### src/rtl/vending_pkg.sv
// Shared coin constants, credit encodings and change-FSM state type for the
// vending return path.
package vending_pkg;

  localparam logic [5:0] NICKEL  = 6'd5;
  localparam logic [5:0] DIME    = 6'd10;
  localparam logic [5:0] QUARTER = 6'd25;

  localparam logic [5:0] CREDIT_ZERO       = 6'd0;
  localparam logic [5:0] CREDIT_FIVE       = 6'd5;
  localparam logic [5:0] CREDIT_TEN        = 6'd10;
  localparam logic [5:0] CREDIT_FIFTEEN    = 6'd15;
  localparam logic [5:0] CREDIT_TWENTY     = 6'd20;
  localparam logic [5:0] CREDIT_TWENTYFIVE = 6'd25;
  localparam logic [5:0] CREDIT_THIRTY     = 6'd30;
  localparam logic [5:0] CREDIT_THIRTYFIVE = 6'd35;

  typedef enum logic [2:0] {
    S_IDLE,
    S_SELECT,
    S_DISPENSE,
    S_DONE,
    S_FAULT
  } chg_state_t;

  function automatic logic is_legal_credit(input logic [5:0] c);
    case (c)
      CREDIT_ZERO, CREDIT_FIVE, CREDIT_TEN, CREDIT_FIFTEEN,
      CREDIT_TWENTY, CREDIT_TWENTYFIVE, CREDIT_THIRTY,
      CREDIT_THIRTYFIVE: return 1'b1;
      default:           return 1'b0;
    endcase
  endfunction

endpackage

### src/rtl/coin_inventory.sv
// Three per-denomination coin counters with bulk reload and single decrement;
// a reload in the same cycle as a payout still charges the dispensed coin.
module coin_inventory #(
  parameter int MAX_COINS  = 15,
  parameter int INIT_COINS = 4,
  parameter int CNT_W      = 4
) (
  input  logic             clk,
  input  logic             reset,
  input  logic             refill,
  input  logic             dec_q,
  input  logic             dec_d,
  input  logic             dec_n,
  output logic [CNT_W-1:0] q_cnt,
  output logic [CNT_W-1:0] d_cnt,
  output logic [CNT_W-1:0] n_cnt
);

  localparam logic [CNT_W-1:0] MAX_V  = CNT_W'(MAX_COINS);
  localparam logic [CNT_W-1:0] INIT_V = CNT_W'(INIT_COINS);

  function automatic logic [CNT_W-1:0] next_cnt(input logic [CNT_W-1:0] cur,
                                                 input logic             reload,
                                                 input logic             dec);
    logic [CNT_W-1:0] base;
    base = reload ? MAX_V : cur;
    return dec ? base - 1'b1 : base;
  endfunction

  always_ff @(posedge clk) begin
    if (reset) begin
      q_cnt <= INIT_V;
      d_cnt <= INIT_V;
      n_cnt <= INIT_V;
    end else begin
      q_cnt <= next_cnt(q_cnt, refill, dec_q);
      d_cnt <= next_cnt(d_cnt, refill, dec_d);
      n_cnt <= next_cnt(n_cnt, refill, dec_n);
    end
  end

endmodule

### src/rtl/change_dispenser.sv
// Greedy change-return FSM: pays a residual credit as quarters, dimes and
// nickels, one coin per req/ack handshake, faulting when inventory runs short.
module change_dispenser
  import vending_pkg::*;
#(
  parameter int MAX_COINS  = 15,
  parameter int INIT_COINS = 4,
  parameter int CNT_W      = 4
) (
  input  logic             clk,
  input  logic             reset,
  input  logic             start,
  input  logic [5:0]       credit,
  input  logic             coin_ack,
  input  logic             refill,
  output logic             req_q,
  output logic             req_d,
  output logic             req_n,
  output logic             busy,
  output logic             done,
  output logic             fault,
  output logic [5:0]       remaining,
  output logic [CNT_W-1:0] q_cnt,
  output logic [CNT_W-1:0] d_cnt,
  output logic [CNT_W-1:0] n_cnt
);

  chg_state_t state;
  logic [5:0] coin_value;
  logic       ack_ok;

  assign busy   = (state != S_IDLE);
  assign ack_ok = (state == S_DISPENSE) && coin_ack;

  // NOTE: every signal assigned in always_comb gets a default first so no latch is inferred.
  always_comb begin
    coin_value = NICKEL;
    if (req_q)      coin_value = QUARTER;
    else if (req_d) coin_value = DIME;
  end

  coin_inventory #(
    .MAX_COINS (MAX_COINS),
    .INIT_COINS(INIT_COINS),
    .CNT_W     (CNT_W)
  ) u_inventory (
    .clk   (clk),
    .reset (reset),
    .refill(refill),
    .dec_q (ack_ok && req_q),
    .dec_d (ack_ok && req_d),
    .dec_n (ack_ok && req_n),
    .q_cnt (q_cnt),
    .d_cnt (d_cnt),
    .n_cnt (n_cnt)
  );

  // NOTE: sequential state uses non-blocking assignments only, so every branch sees pre-edge values.
  always_ff @(posedge clk) begin
    if (reset) begin
      state     <= S_IDLE;
      req_q     <= 1'b0;
      req_d     <= 1'b0;
      req_n     <= 1'b0;
      done      <= 1'b0;
      fault     <= 1'b0;
      remaining <= 6'd0;
    end else begin
      done <= 1'b0;
      case (state)
        S_IDLE: begin
          if (start) begin
            remaining <= is_legal_credit(credit) ? credit : CREDIT_THIRTYFIVE;
            state     <= S_SELECT;
          end
        end
        S_SELECT: begin
          // Largest coin first, skipping any denomination that is out of stock.
          if (remaining == 6'd0) begin
            done  <= 1'b1;
            state <= S_DONE;
          end else if (remaining >= QUARTER && q_cnt != '0) begin
            req_q <= 1'b1;
            state <= S_DISPENSE;
          end else if (remaining >= DIME && d_cnt != '0) begin
            req_d <= 1'b1;
            state <= S_DISPENSE;
          end else if (remaining >= NICKEL && n_cnt != '0) begin
            req_n <= 1'b1;
            state <= S_DISPENSE;
          end else begin
            fault <= 1'b1;
            state <= S_FAULT;
          end
        end
        S_DISPENSE: begin
          if (coin_ack) begin
            remaining <= remaining - coin_value;
            req_q     <= 1'b0;
            req_d     <= 1'b0;
            req_n     <= 1'b0;
            state     <= S_SELECT;
          end
        end
        S_DONE: state <= S_IDLE;
        S_FAULT: begin
          if (refill) begin
            fault <= 1'b0;
            state <= S_SELECT;
          end
        end
        default: state <= S_IDLE;
      endcase
    end
  end

endmodule

### config.mk
export PLATFORM = ihp-sg13g2
export DESIGN_NAME = change_dispenser
export DESIGN_NICKNAME = d
export VERILOG_FILES = /design/src/rtl/vending_pkg.sv /design/src/rtl/coin_inventory.sv /design/src/rtl/change_dispenser.sv
export SDC_FILE = /design/constraint.sdc
export NUM_CORES = 1
export LEC_CHECK = 0
export ABC_AREA = 1
export BUFFER_PORTS_ARGS = -buffer_cell sg13g2_buf_2
export CORE_MARGIN = 20
export CORE_UTILIZATION = 38
export CTS_CLUSTER_SIZE = 6
export DETAILED_ROUTE_END_ITERATION = 8
export PLACE_DENSITY_LB_ADDON = 0.1
export SYNTH_ARGS = -nofsm -noshare
export SYNTH_HDL_FRONTEND = slang
export SYNTH_HIERARCHICAL = 1
export SYNTH_SLANG_ARGS = --single-unit
### constraint.sdc
create_clock -name clk -period 2.7 [get_ports clk]
set_input_delay 0.135 -clock clk [delete_from_list [all_inputs] [get_ports clk]]
set_output_delay 0.135 -clock clk [all_outputs]
set_load 0.005 [all_outputs]
Word level (Yosys, flattened, before mapping)
Cells that the tools add are included.
{"block": "classes", "magnitude_cmp": 3, "mux": 44, "bitwise": 1, "eq_ne": 20, "reduce_logical": 25, "add_sub_neg": 4}
{"operator": "two-way mux 4 bit", "count": 7}
{"operator": "two-way mux 3 bit", "count": 7}
{"operator": "two-way mux 1 bit", "count": 20}
{"operator": "!= test 2 bit, second input constant", "count": 10}
{"operator": "equality test 6 x 5 -> 1 bit, second input constant", "count": 3}
{"operator": "two-way mux 6 bit", "count": 3}
{"operator": "equality test 6 x 4 -> 1 bit, second input constant", "count": 2}
{"operator": "zero test 6 bit", "count": 2}
{"operator": "one-hot mux 3 bit (4 select lines)", "count": 1}
{"operator": "one-hot mux 6 bit (2 select lines)", "count": 1}
{"operator": "AND reduction 6 bit", "count": 2}
{"operator": "nonzero test 4 bit", "count": 3}
{"operator": "subtractor 4 x 1 -> 4 bit, second input constant", "count": 3}
{"operator": "one-hot mux 1 bit (2 select lines)", "count": 4}
{"operator": "OR reduction 8 bit", "count": 1}
{"operator": "logical AND 1 bit", "count": 7}
{"operator": "equality test 6 x 3 -> 1 bit, second input constant", "count": 1}
{"operator": "equality test 6 bit, second input constant", "count": 1}
{"operator": "greater-or-equal comparator 6 x 3 -> 1 bit, second input constant", "count": 1}
{"operator": "greater-or-equal comparator 6 x 4 -> 1 bit, second input constant", "count": 1}
{"operator": "greater-or-equal comparator 6 x 5 -> 1 bit, second input constant", "count": 1}
{"operator": "AND reduction 3 bit", "count": 2}
{"operator": "nonzero test 2 bit", "count": 3}
{"operator": "subtractor 6 bit", "count": 1}
{"operator": "other kinds (10)", "count": 10}
{"block": "totals", "word_cells": 107, "ff_bits": 26, "output_inout_bits": 24}

Longest topological paths before layout
Gate-level depths: netlist (run 1).
{"block": "depth", "depth_word": 9, "ltp_mapped": 11}

Cells and area by module
The synthesis (run 1) kept the hierarchy.
{"mod": "change_dispenser", "seq_area_each_um2": 685.8, "cells_per_inst": 153, "n_inst": 1, "area_per_inst_um2": 1906.9}
{"mod": "coin_inventory", "seq_area_each_um2": 587.9, "cells_per_inst": 69, "n_inst": 1, "area_per_inst_um2": 1117.7}

Least setup slack after synthesis (run 1)
Ideal clock, no wire load.
{"block": "synth_timing", "kind": "register to register", "start": "register state[2]", "end": "register u_inventory.d_cnt[3]", "required_time_ns": 2.581, "slack_ns": 1.530, "stages_incl_launch_ff": 12, "arrival_time_ns": 1.051, "path_cell_list": "dfrbpq_1 nor2_2 nand2_2 inv_1 buf_2 nand2_2 nor2b_1 inv_1 nor3_2 nand3_1 nand2_1 nor2b_2"}
{"block": "synth_between", "elab_chain_cells": 4}
{"item": "start: declaration", "line": "change_dispenser.sv:28", "source": "chg_state_t state;"}
{"item": "start signal: assignment", "line": "change_dispenser.sv:61", "source": "state <= S_IDLE;"}
{"item": "start signal: assignment", "line": "change_dispenser.sv:74", "source": "state <= S_SELECT;"}
{"item": "start signal: assignment", "line": "change_dispenser.sv:81", "source": "state <= S_DONE;"}
{"item": "equality test 3 x 2 -> 1 bit", "line": "change_dispenser.sv:33", "source": "assign ack_ok = (state == S_DISPENSE) && coin_ack;"}
{"item": "logical AND 1 bit", "line": "change_dispenser.sv:33"}
{"item": "logical AND 1 bit", "line": "change_dispenser.sv:51", "source": ".dec_d (ack_ok && req_d),"}
{"item": "two-way mux 4 bit", "line": "coin_inventory.sv:27", "source": "return dec ? base - 1'b1 : base;"}
{"item": "end signal: assignment", "line": "coin_inventory.sv:37", "source": "d_cnt <= next_cnt(d_cnt, refill, dec_d);"}
{"item": "end: declaration", "line": "coin_inventory.sv:15", "source": "output logic [CNT_W-1:0] d_cnt,"}
Every way passes these cells.
A chain may end at the register's enable or synchronous reset.

Final worst setup path (run 1)
{"block": "layout_timing", "start": "register state[2]", "end": "register u_inventory.n_cnt[3]"}
{"block": "layout_between", "elab_chain_cells": 4}
{"item": "equality test 3 x 2 -> 1 bit", "line": "change_dispenser.sv:33"}
{"item": "logical AND 1 bit", "line": "change_dispenser.sv:33"}
{"item": "logical AND 1 bit", "line": "change_dispenser.sv:52", "source": ".dec_n (ack_ok && req_n),"}
{"item": "two-way mux 4 bit", "line": "coin_inventory.sv:27"}
{"item": "end signal: assignment", "line": "coin_inventory.sv:38", "source": "n_cnt <= next_cnt(n_cnt, refill, dec_n);"}
{"item": "end: declaration", "line": "coin_inventory.sv:16", "source": "output logic [CNT_W-1:0] n_cnt"}
Every way passes these cells.

==> PnR_summary.wiki, run 1 <==
{| class="wikitable"
! Metric !! Value
|-
| Hold_buf cts || 0
|-
| Crit-path max FO || 7
|-
| Maximum clock insertion buffer count || 2
|-
| Insertion delay of the later-clocked pin in the worst-skew pair || 0.20 ns
|-
| Die extent in x || 129 µm
|-
| Root buffer cell || sg13g2_buf_4
|-
| ANT nets after route || 0
|-
| Antenna violations before repair || 0
|-
| Library cell occupying the most area in the post-synthesis netlist || sg13g2_dfrbpq_1
|-
| P per Cell Area || 364 mW/mm²
|-
| Cts bufs inserted || 5
|-
| CP Cell Sequence || nor2_2 > nand2_2 > inv_1 > nand2_2 > nor2_1 > inv_1 > nor3_2 > nand3_1 > nand2_1 > nor2b_2
|-
| Synth cell types || 30
|-
| Starting density of the core || 0.410
|-
| Per-cell routed wire length || 19.8 µm
|-
| Die footprint || between 0.015 and 0.02 mm²
|-
| Skew final || just under 0.007 ns
|-
| Largest family of logic cells by synthesized area || simple AND/OR/NAND/NOR gates
|-
| Switching share of total power || 0.322
|-
| Relative slew margins || 0.904
|-
| Nets@finish || 300
|-
| Standard-cell row count || 22
|-
| Setup Fix Bufs, Post-CTS || 0
|-
| Final Core Density || 0.483
|-
| Yosys warning count || 4
|-
| Number of max-fanout violations in the final report || 0
|-
| Pre-Repair DR Iteration Count || 4
|-
| Total length of routed wires || between 5000 and 6000 µm
|-
| Worst hold path endpoint || remaining[4]$_SDFFE_PP0P_
|-
| Gr usage total || 0.0502
|-
| Share of final-layout standard cells stronger than drive strength 1 || 0.201
|-
| Final routed DRC violation total || 0
|-
| Depth of the most critical reg-to-reg path || 10
|-
| Complex-gate fraction of the synthesized area || 0.145
|-
| Fraction of synthesized cell area taken by the top area cell type || 0.421
|-
| Final worst path period share || 0.480
|-
| Slack of the worst reg-to-reg path || 1.40 ns
|-
| Share of cell area taken by muxes after synthesis || 0
|-
| Sort of element at the end of the critical path || register
|-
| Max capacitance violation total || 0
|-
| GR Overflow Total || 0
|-
| # IOs || 35
|-
| Crit path buf inv count || 2
|-
| Run status || complete, no violations
|-
| Synth-to-Final Area Change || 17.9%
|-
| Endpoint of the worst-slack reg-to-reg timing path || u_inventory/n_cnt[3]$_SDFF_PP0_
|-
| Average cell area after synthesis || 13.6 µm²
|-
| Post-synthesis sequential element count || 26
|-
| Worst Hold Class || input pin to register
|-
| Synth top area cells || sg13g2_dfrbpq_1 42%, sg13g2_nand2_1 8.2%, sg13g2_a21oi_1 6.6%, sg13g2_o21ai_1 6.6%, sg13g2_inv_1 4.9%
|-
| Standby leakage power || 245 nW
|-
| Hold Fails Final Rpt || 0
|-
| Post-route total power || roughly 1.3 mW
|-
| Power share of the clock group || 0.124
|-
| Area of the core || ~0.0074 mm²
|-
| Well tap count || 0
|-
| Unrepaired setup endpoints after global routing || false
|-
| Global-route wire length before repair || 9330 µm
|-
| Final slew viol count || 0
|-
| Pin count of the biggest net entering global routing || 9
|-
| Most common cell in the synthesized netlist || sg13g2_nand2_1
|-
| Die height || around 130 µm
|-
| Final period demand of the worst path || 1.30 ns
|-
| Setup violation total in the final timing report || 0
|-
| Worst Max-Slew Pin Slew || 0.240 ns
|-
| Sequential share of power || 0.525
|-
| HPWL Detailed || 4660 µm
|-
| Ranking of synthesized cells by instance count || 34 x sg13g2_nand2_1, 27 x sg13g2_inv_1, 26 x sg13g2_dfrbpq_1
|-
| Number of cells on the worst hold path || 2
|-
| Post-route insts no fill || slightly below 300
|-
| Worst endpoint data arrival time || ~1.4 ns
|-
| Share of the synthesized netlist area taken by xor and xnor gates || 0.0288
|-
| Worst IR Drop VDD || approximately 3.2 mV
|-
| Number of global-route vias before repair || 1593
|-
| Switching power || between 0.4 and 0.5 mW
|-
| Starting DRT DRC Count || 53
|-
| TritonCTS clock tree || built
|-
| Final total negative setup slack || 0 ns
|-
| Start point of the worst min-delay path || reset
|-
| # resized after CTS || 0
|-
| Area fraction in and, or, nand and nor cells after synthesis || 0.329
|-
| Critical path startpoint category || register
|-
| Combinational group share of total power || 0.351
|-
| Clock-pin slew of the registers on the worst-case setup and hold paths || 0.05 ns
|-
| Post-Syn Area || roughly 0.003 mm²
|-
| Worst path max stage delay || approximately 0.21 ns
|-
| Antenna Cells || 0
|-
| Placed insts || 282
|-
| Depth of the CTS H-tree || 2
|-
| Number of instances in the synthesized netlist || 222
|-
| Critical setup path kind || register to register
|-
| RD Place Congestion || 0.493
|-
| Share of synthesized area occupied by flip-flops and latches || 0.421
|-
| Fmax || 0.772 GHz
|-
| Internal power summed over all cells || 0.880 mW
|-
| R2R Path Start || state[2]$_SDFFE_PP0P_
|-
| Number of buffer cells added on primary ports || 34
|-
| Total number of clock tree sinks || 26
|-
| Via count of the routed design || 1540
|-
| Most used flip-flop cell after synthesis || sg13g2_dfrbpq_1
|-
| Worst Path Required || 2.78 ns
|-
| Crit-path slowest cell || sg13g2_dfrbpq_1
|-
| Largest delay contributor family on the critical path || simple AND/OR/NAND/NOR gates
|-
| Post-DR vias/cell || 5.33
|}
cell type report:
class	instances	area [µm²]
tie	26	189
fill	482	3820
clock inverter	2	10.9
timing repair buffer	38	337
inverter	29	161
sequential	26	1270
multi-input combinational	163	1520
clock buffer	5	72.6
cell usage in the layout (no fill, tap or decap):
cell	instances
sg13g2_a21oi_1	22
sg13g2_a21oi_2	1
sg13g2_a221oi_1	1
sg13g2_a22oi_1	1
sg13g2_and2_1	1
sg13g2_and3_1	1
sg13g2_buf_1	4
sg13g2_buf_2	34
sg13g2_buf_4	5
sg13g2_dfrbpq_1	26
sg13g2_inv_1	29
sg13g2_inv_2	2
sg13g2_nand2_1	34
sg13g2_nand2_2	5
sg13g2_nand2b_1	10
sg13g2_nand3_1	14
sg13g2_nand3b_1	1
sg13g2_nand4_1	4
sg13g2_nor2_1	15
sg13g2_nor2_2	3
sg13g2_nor2b_1	4
sg13g2_nor2b_2	4
sg13g2_nor3_1	4
sg13g2_nor3_2	4
sg13g2_nor4_1	4
sg13g2_o21ai_1	22
sg13g2_or2_1	1
sg13g2_or4_1	1
sg13g2_tiehi	26
sg13g2_xnor2_1	5
sg13g2_xor2_1	1
state kept, by name, indices dropped and copies added, names as in the netlist:
signal             cells
done                   1
fault                  1
remaining              6
req_d                  1
req_n                  1
req_q                  1
state                  3
u_inventory/d_cnt      4
u_inventory/n_cnt      4
u_inventory/q_cnt      4
power by group through the flow:
stage | logic [mW] | clock network (mW) | registers, mW
floorplan | 0.327 | 0 | 0.676
global placement | 0.457 | 0 | 0.690
detailed placement | 0.456 | 0 | 0.691
finish | 0.456 | 0.160 | 0.683
CTS | 0.459 | 0.167 | 0.684
global route | 0.512 | 0.179 | 0.693
layer usage:
layer / global-route usage / wire, µm / share of wire
Metal2: 0.121 / 2990 / 0.52
Metal3: 0.0841 / 2600 / 0.46
Metal4: 0 / 123 / 0.022
Metal5: 0 / 0 / 0
cell families (layout without fill, tap and decap cells):
kind of cell    Yosys count  count (layout)
flops                    26              26
xor+xnor                  6               6
buf+inv                  31              74
compound gates           47              47
simple gates            110             110
other cells               2              26
how the worst max path moves through the flow:
stage,start,cells after the start,endpoint,slack (ns)
final,state[2]$_SDFFE_PP0P_,10,u_inventory/n_cnt[3]$_SDFF_PP0_,1.40
after global routing,state[2]$_SDFFE_PP0P_,10,u_inventory/n_cnt[3]$_SDFF_PP0_,1.23
after CTS,state[2]$_SDFFE_PP0P_,10,u_inventory/n_cnt[3]$_SDFF_PP0_,1.41
after detailed placement,state[2]$_SDFFE_PP0P_,10,u_inventory/n_cnt[3]$_SDFF_PP0_,1.43
after global placement,state[2]$_SDFFE_PP0P_,10,u_inventory/q_cnt[3]$_SDFF_PP0_,1.49
after floorplan,state[2]$_SDFFE_PP0P_,11,u_inventory/d_cnt[3]$_SDFF_PP0_,1.53
through the flow:
step | instance area, µm² | setup slack, ns | hold slack [ns]
5_1_grt | 3570 | 1.23 | 0.0911
3_5_place_dp | 3480 | 1.43 | 0.276
6_report | 3570 | 1.40 | 0.0935
2_1_floorplan | 3200 | 1.53 | 0.185
4_1_cts | 3570 | 1.41 | 0.0893
3_3_place_gp | 3480 | 1.49 | 0.272
worst register-to-register path, stage by stage (launching register included):
cell and delay, ns:
sg13g2_dfrbpq_1 0.21, sg13g2_nor2_2 0.11, sg13g2_nand2_2 0.09, sg13g2_inv_1 0.11
sg13g2_nand2_2 0.13, sg13g2_nor2_1 0.08, sg13g2_inv_1 0.06, sg13g2_nor3_2 0.12
sg13g2_nand3_1 0.13, sg13g2_nand2_1 0.06, sg13g2_nor2b_2 0.09
(Power assumes the default switching activity.)
==> inputs of run 2 (changes only) <==
Settings changed: ABC_AREA 1 to 0.
Clock period 2.7 ns to 1.3 ns, I/O delays scaled along.
==> PnR_summary.wiki, run 2 <==
{| class="wikitable"
! Metric !! Value
|-
| Run status || complete, no violations
|-
| Worst endpoint data arrival time || 1.28 ns
|-
| Final routed DRC violation total || 0
|-
| Antenna Cells || 0
|-
| Die height || 132 µm
|-
| Standby leakage power || 266 nW
|-
| Standard-cell row count || 23
|-
| Nets@finish || around 320
|-
| Number of fill cells in the layout || 484
|-
| GR Overflow Total || 0
|-
| Slack of the worst reg-to-reg path || 0.12 ns
|-
| Skew final || around 0.0066 ns
|-
| Area of the core || 0.00793 mm²
|-
| Register bank with the most flops || remaining
|-
| Average cell area after synthesis || 14.4 µm²
|-
| Starting DRT DRC Count || around 100
|-
| Relative slew margins || 0.885
|-
| Share of final-layout standard cells stronger than drive strength 1 || 0.172
|-
| Depth of the most critical reg-to-reg path || 5
|-
| Number of max-fanout violations in the final report || 0
|-
| Setup violation total in the final timing report || 0
|-
| # IOs || 35
|-
| Yosys warning count || 4
|-
| TritonCTS clock tree || built
|-
| Cts bufs inserted || 5
|-
| Post-Place Setup Slack || 0.0540 ns
|-
| R2R Path Start || remaining[1]$_SDFFE_PP0P_
|-
| Largest delay contributor family on the critical path || compound AO/OA/AOI/OAI gates
|-
| Worst IR Drop VDD || between 8 and 9 mV
|-
| Share of synthesized area occupied by flip-flops and latches || 0.398
|-
| Global-route wire length before repair || 11100 µm
|-
| RD Place Congestion || 0.483
|-
| Well tap count || 0
|-
| Max capacitance violation total || 0
|-
| Hold slack || 0.0265 ns
|-
| Fmax || 0.846 GHz
|-
| Via count of the routed design || 1788
|-
| HPWL Detailed || around 5500 µm
|-
| Total number of clock tree sinks || 26
|-
| Sequential cell area || 0.00127 mm²
|-
| Most used flip-flop cell after synthesis || sg13g2_dfrbpq_1
|-
| Worst Max-Slew Pin Slew || 0.289 ns
|-
| Ranking of synthesized cells by instance count || 26 x sg13g2_dfrbpq_1, 23 x sg13g2_nor2_1, 19 x sg13g2_a21oi_1, 19 x sg13g2_o21ai_1, 16 x sg13g2_nor3_1
|-
| Hold_buf cts || 0
|-
| Gr usage total || 0.0555
|-
| Starting density of the core || 0.404
|-
| Hold Fails Final Rpt || 0
|-
| Insertion delay of the later-clocked pin in the worst-skew pair || ~0.20 ns
|-
| Logic depth of the worst path, buffers included || 5
|-
| Worst Path Required || 1.40 ns
|-
| Number of buffer cells added on primary ports || 34
|-
| Synth top area cells || sg13g2_dfrbpq_1 40%, sg13g2_a21oi_1 5.4%, sg13g2_o21ai_1 5.4%, sg13g2_nor2_1 5.2%, sg13g2_nor3_1 4.5%
|-
| Crit-path max FO || 5
|-
| Post-route insts no fill || 308
|-
| Pin count of the biggest net entering global routing || 9
|-
| Post-route total power || 2.72 mW
|-
| Pre-Repair DR Iteration Count || 4
|-
| Start point of the critical path || remaining[1]$_SDFFE_PP0P_
|-
| Area used by multi-input combinational logic || 0.00178 mm²
|-
| Total length of routed wires || between 6000 and 7000 µm
|-
| ANT nets after route || 0
|-
| Number of instances in the synthesized netlist || 223
|-
| Internal power summed over all cells || 1.86 mW
|-
| Die extent in x || 132 µm
|-
| Final period demand of the worst path || between 1 and 1.5 ns
|-
| Root buffer cell || sg13g2_buf_4
|-
| Most common cell in the synthesized netlist || sg13g2_dfrbpq_1
|-
| Crit-path slowest cell || sg13g2_o21ai_1
|-
| Post-synthesis sequential element count || 26
|-
| Commonest non-fill, non-tap cells in the layout || 35 x sg13g2_buf_2, 26 x sg13g2_dfrbpq_1, 26 x sg13g2_tiehi
|-
| P per Cell Area || approximately 700 mW/mm²
|-
| Final slew viol count || 0
|-
| Endpoint of the worst-slack reg-to-reg timing path || state[1]$_SDFFE_PP0P_
|-
| Switching share of total power || 0.317
|-
| Maximum clock insertion buffer count || 2
|-
| Power share of the clock group || 0.123
|-
| Die footprint || about 0.017 mm²
|-
| Post-Syn Area || 0.00320 mm²
|-
| Final worst path period share || 0.909
|-
| Crit path capture || state[1]$_SDFFE_PP0P_
|-
| Synth cell types || 35
|-
| Library cell occupying the most area in the post-synthesis netlist || sg13g2_dfrbpq_1
|-
| Number of global-route vias before repair || around 1900
|-
| Crit path buf inv count || 0
|-
| CP Cell Sequence || o21ai_1 > a21oi_1 > nor3_1 > nand3_1 > a21o_1
|-
| Fraction of synthesized cell area taken by the top area cell type || 0.398
|-
| Antenna violations before repair || 0
|-
| Least setup slack across all paths after layout || 0.119 ns
|-
| Post-DR vias/cell || a little under 6
|-
| Worst Hold Class || input pin to register
|-
| Leading cell type in the layout, fill and taps excluded || sg13g2_buf_2
|-
| Synth-to-Final Area Change || 21.3%
|-
| Per-cell routed wire length || 22.2 µm
|-
| Unrepaired setup endpoints after global routing || true
|-
| Critical path startpoint category || register
|-
| Switching power || 0.861 mW
|-
| Depth of the CTS H-tree || 2
|-
| Clock-pin slew of the registers on the worst-case setup and hold paths || around 0.060 ns
|-
| Combinational group share of total power || 0.373
|-
| Worst path max stage delay || 0.26 ns
|-
| Sequential share of power || 0.504
|-
| Sort of element at the end of the critical path || register
|-
| Final Core Density || 0.490
|-
| Critical setup path kind || register to register
|-
| Placed insts || 299
|-
| Max reg flops || 6
|}
==> run 2: cell type report <==
class | count | area share
tie cells | 26 | 0.0485
multi-input cells | 179 | 0.458
clock buffers | 5 | 0.0187
repair buffers | 59 | 0.128
inverters | 11 | 0.0159
flip-flops and latches | 26 | 0.328
clock inverters | 2 | 0.00280
==> run 2: routing by layer <==
metal | track usage | wire (µm)
Metal2 | 0.130 | 3440
Metal3 | 0.0956 | 3240
Metal4 | 0 | 152
Metal5 | 0 | 0
==> run 2: kinds of logic (layout without fill, tap and decap cells) <==
logic type / count (synthesis) / in the layout / share of synthesized area
flip-flops: 26 / 26 / 0.398
other: 2 / 26 / 0.00453
multiplexers: 3 / 3 / 0.0176
buffers and inverters: 16 / 77 / 0.0498
XOR/XNOR: 8 / 8 / 0.0362
AO/OA/AOI/OAI: 51 / 51 / 0.160
AND/OR/NAND/NOR: 117 / 117 / 0.334
==> run 2: power by group through the flow <==
| stage | clock (mW) | sequential, mW | combinational [mW] |
|---|---|---|---|
| 2_1_floorplan | 0 | 1.38 | 0.676 |
| 3_3_place_gp | 0 | 1.38 | 1.01 |
| 3_5_place_dp | 0 | 1.38 | 1.01 |
| 4_1_cts | 0.345 | 1.37 | 1.01 |
| 5_1_grt | 0.376 | 1.38 | 1.15 |
| 6_report | 0.334 | 1.37 | 1.01 |
==> run 2: worst min-delay path by stage <==
stage | start | depth (start not counted) | to | slack [ns]
after global placement | reset | 2 | remaining[5]$_SDFFE_PP0P_ | 0.25
after CTS | reset | 2 | remaining[5]$_SDFFE_PP0P_ | 0.03
final | reset | 2 | remaining[5]$_SDFFE_PP0P_ | 0.03
after detailed placement | reset | 2 | remaining[5]$_SDFFE_PP0P_ | 0.25
after global routing | reset | 2 | remaining[5]$_SDFFE_PP0P_ | 0.03
after floorplan | credit[3] | 2 | remaining[3]$_SDFFE_PP0P_ | 0.17
==> run 2: per-stage QoR <==
stage | instance area, µm² | TNS [ns]
2_1_floorplan | 3380 | 0
3_3_place_gp | 3760 | 0
3_5_place_dp | 3760 | 0
4_1_cts | 3840 | 0
5_1_grt | 3890 | -0.000551
6_report | 3890 | 0
==> run 2: repair_timing <==
action	in CTS	in global routing
setup endpoints to repair	0	11
setup buffers	0	2
gates resized for setup	0	3
==> inputs of run 3 (changes only) <==
Settings changed: CTS_CLUSTER_SIZE 6 to 4, HOLD_SLACK_MARGIN from default to 0.08.
==> PnR_summary.wiki, run 3 (synthesized netlist as in run 2, its figures left out) <==
{| class="wikitable"
! Metric !! Value
|-
| Commonest non-fill, non-tap cells in the layout || 35 x sg13g2_buf_2, 26 x sg13g2_dfrbpq_1, 26 x sg13g2_tiehi
|-
| Critical path startpoint category || register
|-
| Max capacitance violation total || 0
|-
| Total length of routed wires || 6980 µm
|-
| Final total negative setup slack || 0 ns
|-
| Relative slew margins || 0.885
|-
| Power share of the clock group || 0.122
|-
| P per Cell Area || 687 mW/mm²
|-
| Top layer reached by signal wires || Metal4
|-
| HPWL Detailed || 5540 µm
|-
| Cts bufs inserted || 5
|-
| Starting density of the core || 0.404
|-
| Die height || 132 µm
|-
| Worst endpoint data arrival time || 1.28 ns
|-
| Pin count of the biggest net entering global routing || 9
|-
| Worst Hold Class || input pin to register
|-
| Switching power || 0.862 mW
|-
| Standby leakage power || 262 nW
|-
| Starting DRT DRC Count || 108
|-
| Critical setup path kind || register to register
|-
| Nets@finish || approximately 320
|-
| Fmax || 0.845 GHz
|-
| ANT nets after route || 0
|-
| Metal4 routed WL || 258 µm
|-
| Crit-path max FO || 5
|-
| Synth-to-Final Area Change || 23.9%
|-
| Via count of the routed design || around 1800
|-
| Detailed-routed wire length on Metal3 || 3250 µm
|-
| Pre-Repair DR Iteration Count || 4
|-
| Leading cell type in the layout, fill and taps excluded || sg13g2_buf_2
|-
| Post-route total power || roughly 2.7 mW
|-
| Unrepaired setup endpoints after global routing || false
|-
| Number of buffer cells added on primary ports || 34
|-
| Gr usage total || 0.0566
|-
| Antenna Cells || 0
|-
| Hold slack || about 0.095 ns
|-
| Hold Fails Final Rpt || 0
|-
| Depth of the CTS H-tree || 2
|-
| Worst Path Required || 1.39 ns
|-
| Standard-cell row count || 23
|-
| Number of max-fanout violations in the final report || 0
|-
| Post-DR vias/cell || 5.82
|-
| Combinational group share of total power || 0.376
|-
| Root buffer cell || sg13g2_buf_4
|-
| Sort of element at the end of the critical path || register
|-
| Final worst path period share || 0.910
|-
| Detailed-routing wirelength on Metal2 || 3470 µm
|-
| Die footprint || 0.0174 mm²
|-
| Global-route wire length before repair || about 11000 µm
|-
| Run status || complete, no violations
|-
| Total number of clock tree sinks || 26
|-
| Maximum clock insertion buffer count || 2
|-
| Share of final-layout standard cells stronger than drive strength 1 || 0.169
|-
| Per-cell routed wire length || 22.3 µm
|-
| Worst IR Drop VDD || approximately 8.4 mV
|-
| Register bank with the most flops || remaining
|-
| # IOs || 35
|-
| Area of the core || 0.00793 mm²
|-
| Slack of the worst reg-to-reg path || about 0.12 ns
|-
| Skew final || 0.00520 ns
|-
| Number of global-route vias before repair || about 1900
|-
| Max reg flops || 6
|-
| Crit-path slowest cell || sg13g2_o21ai_1
|-
| GR Overflow Total || 0
|-
| Switching share of total power || 0.316
|-
| Die extent in x || 132 µm
|-
| Final Core Density || 0.501
|-
| Worst Max-Slew Pin Slew || 0.289 ns
|-
| Final slew viol count || 0
|-
| Insertion delay of the later-clocked pin in the worst-skew pair || 0.20 ns
|-
| Antenna violations before repair || 0
|-
| Worst path max stage delay || 0.26 ns
|-
| Final routed DRC violation total || 0
|-
| Well tap count || 0
|-
| Internal power summed over all cells || 1.86 mW
|-
| Setup violation total in the final timing report || 0
|-
| CP Cell Sequence || o21ai_1 > a21oi_1 > nor3_1 > nand3_1 > a21o_1
|-
| RD Place Congestion || 0.483
|-
| TritonCTS clock tree || built
|-
| Clock-pin slew of the registers on the worst-case setup and hold paths || 0.05 ns
|-
| Sequential share of power || 0.503
|-
| Final period demand of the worst path || 1.18 ns
|}
==> run 3: cell count changes in the layout (fill, tap and decap cells not counted), sizes merged <==
cell / before / now
dlygate4sd3: 0 / 5
==> run 3: timing repair <==
| item | CTS | global route |
|---|---|---|
| setup endpoints to repair | 0 | 11 |
| hold endpoints to repair | 5 | 0 |
| resized for setup | 0 | 3 |
| setup buffers | 0 | 2 |
| hold buffers | 5 | 0 |
==> run 3: metrics by stage <==
stage / instance area (µm²) / std cells / setup slack [ns]
floorplan: 3380 / 247 / 0.0835
global placement: 3760 / 299 / 0.0265
detailed placement: 3760 / 299 / 0.0540
CTS: 3920 / 311 / 0.0274
global route: 3970 / 313 / 0.0000430
finish: 3970 / 313 / 0.117
==> run 3: final cells by class <==
cell class                 count  area, µm²
tie                           26        189
timing repair buffer          64        581
clock inverter                 2       10.9
clock buffer                   5       72.6
sequential                    26       1270
multi-input combinational    179       1780
inverter                      11       61.7
fill                         480       3960
==> run 3: critical path: cells and delay by family (launching register included) <==
| family | cells | cell delay [ns] |
|---|---|---|
| flops | 1 | 0.21 |
| compound gates | 3 | 0.52 |
| simple gates | 2 | 0.35 |
==> run 3: metal layers <==
layer	GRT usage	vias to the layer above
Metal4	0.00189	0
Metal5	0	-
Metal1	-	963
Metal2	0.134	820
Metal3	0.0954	40
==> run 3: worst paths after layout <==
| path | endpoint | cells after the start | from |
|---|---|---|---|
| min | state[1]$_SDFFE_PP0P_ | 3 | coin_ack |
| min reg2reg | fault$_SDFFE_PP0P_ | 2 | fault$_SDFFE_PP0P_ |
| max | state[1]$_SDFFE_PP0P_ | 5 | remaining[1]$_SDFFE_PP0P_ |
| max reg2reg | state[1]$_SDFFE_PP0P_ | 5 | remaining[1]$_SDFFE_PP0P_ |
==> run 3: power groups by stage <==
stage / combinational, mW / sequential, mW / clock, mW
after floorplan: 0.676 / 1.38 / 0
after global placement: 1.01 / 1.38 / 0
after detailed placement: 1.01 / 1.38 / 0
after CTS: 1.02 / 1.37 / 0.345
after global routing: 1.16 / 1.38 / 0.376
final: 1.02 / 1.37 / 0.331
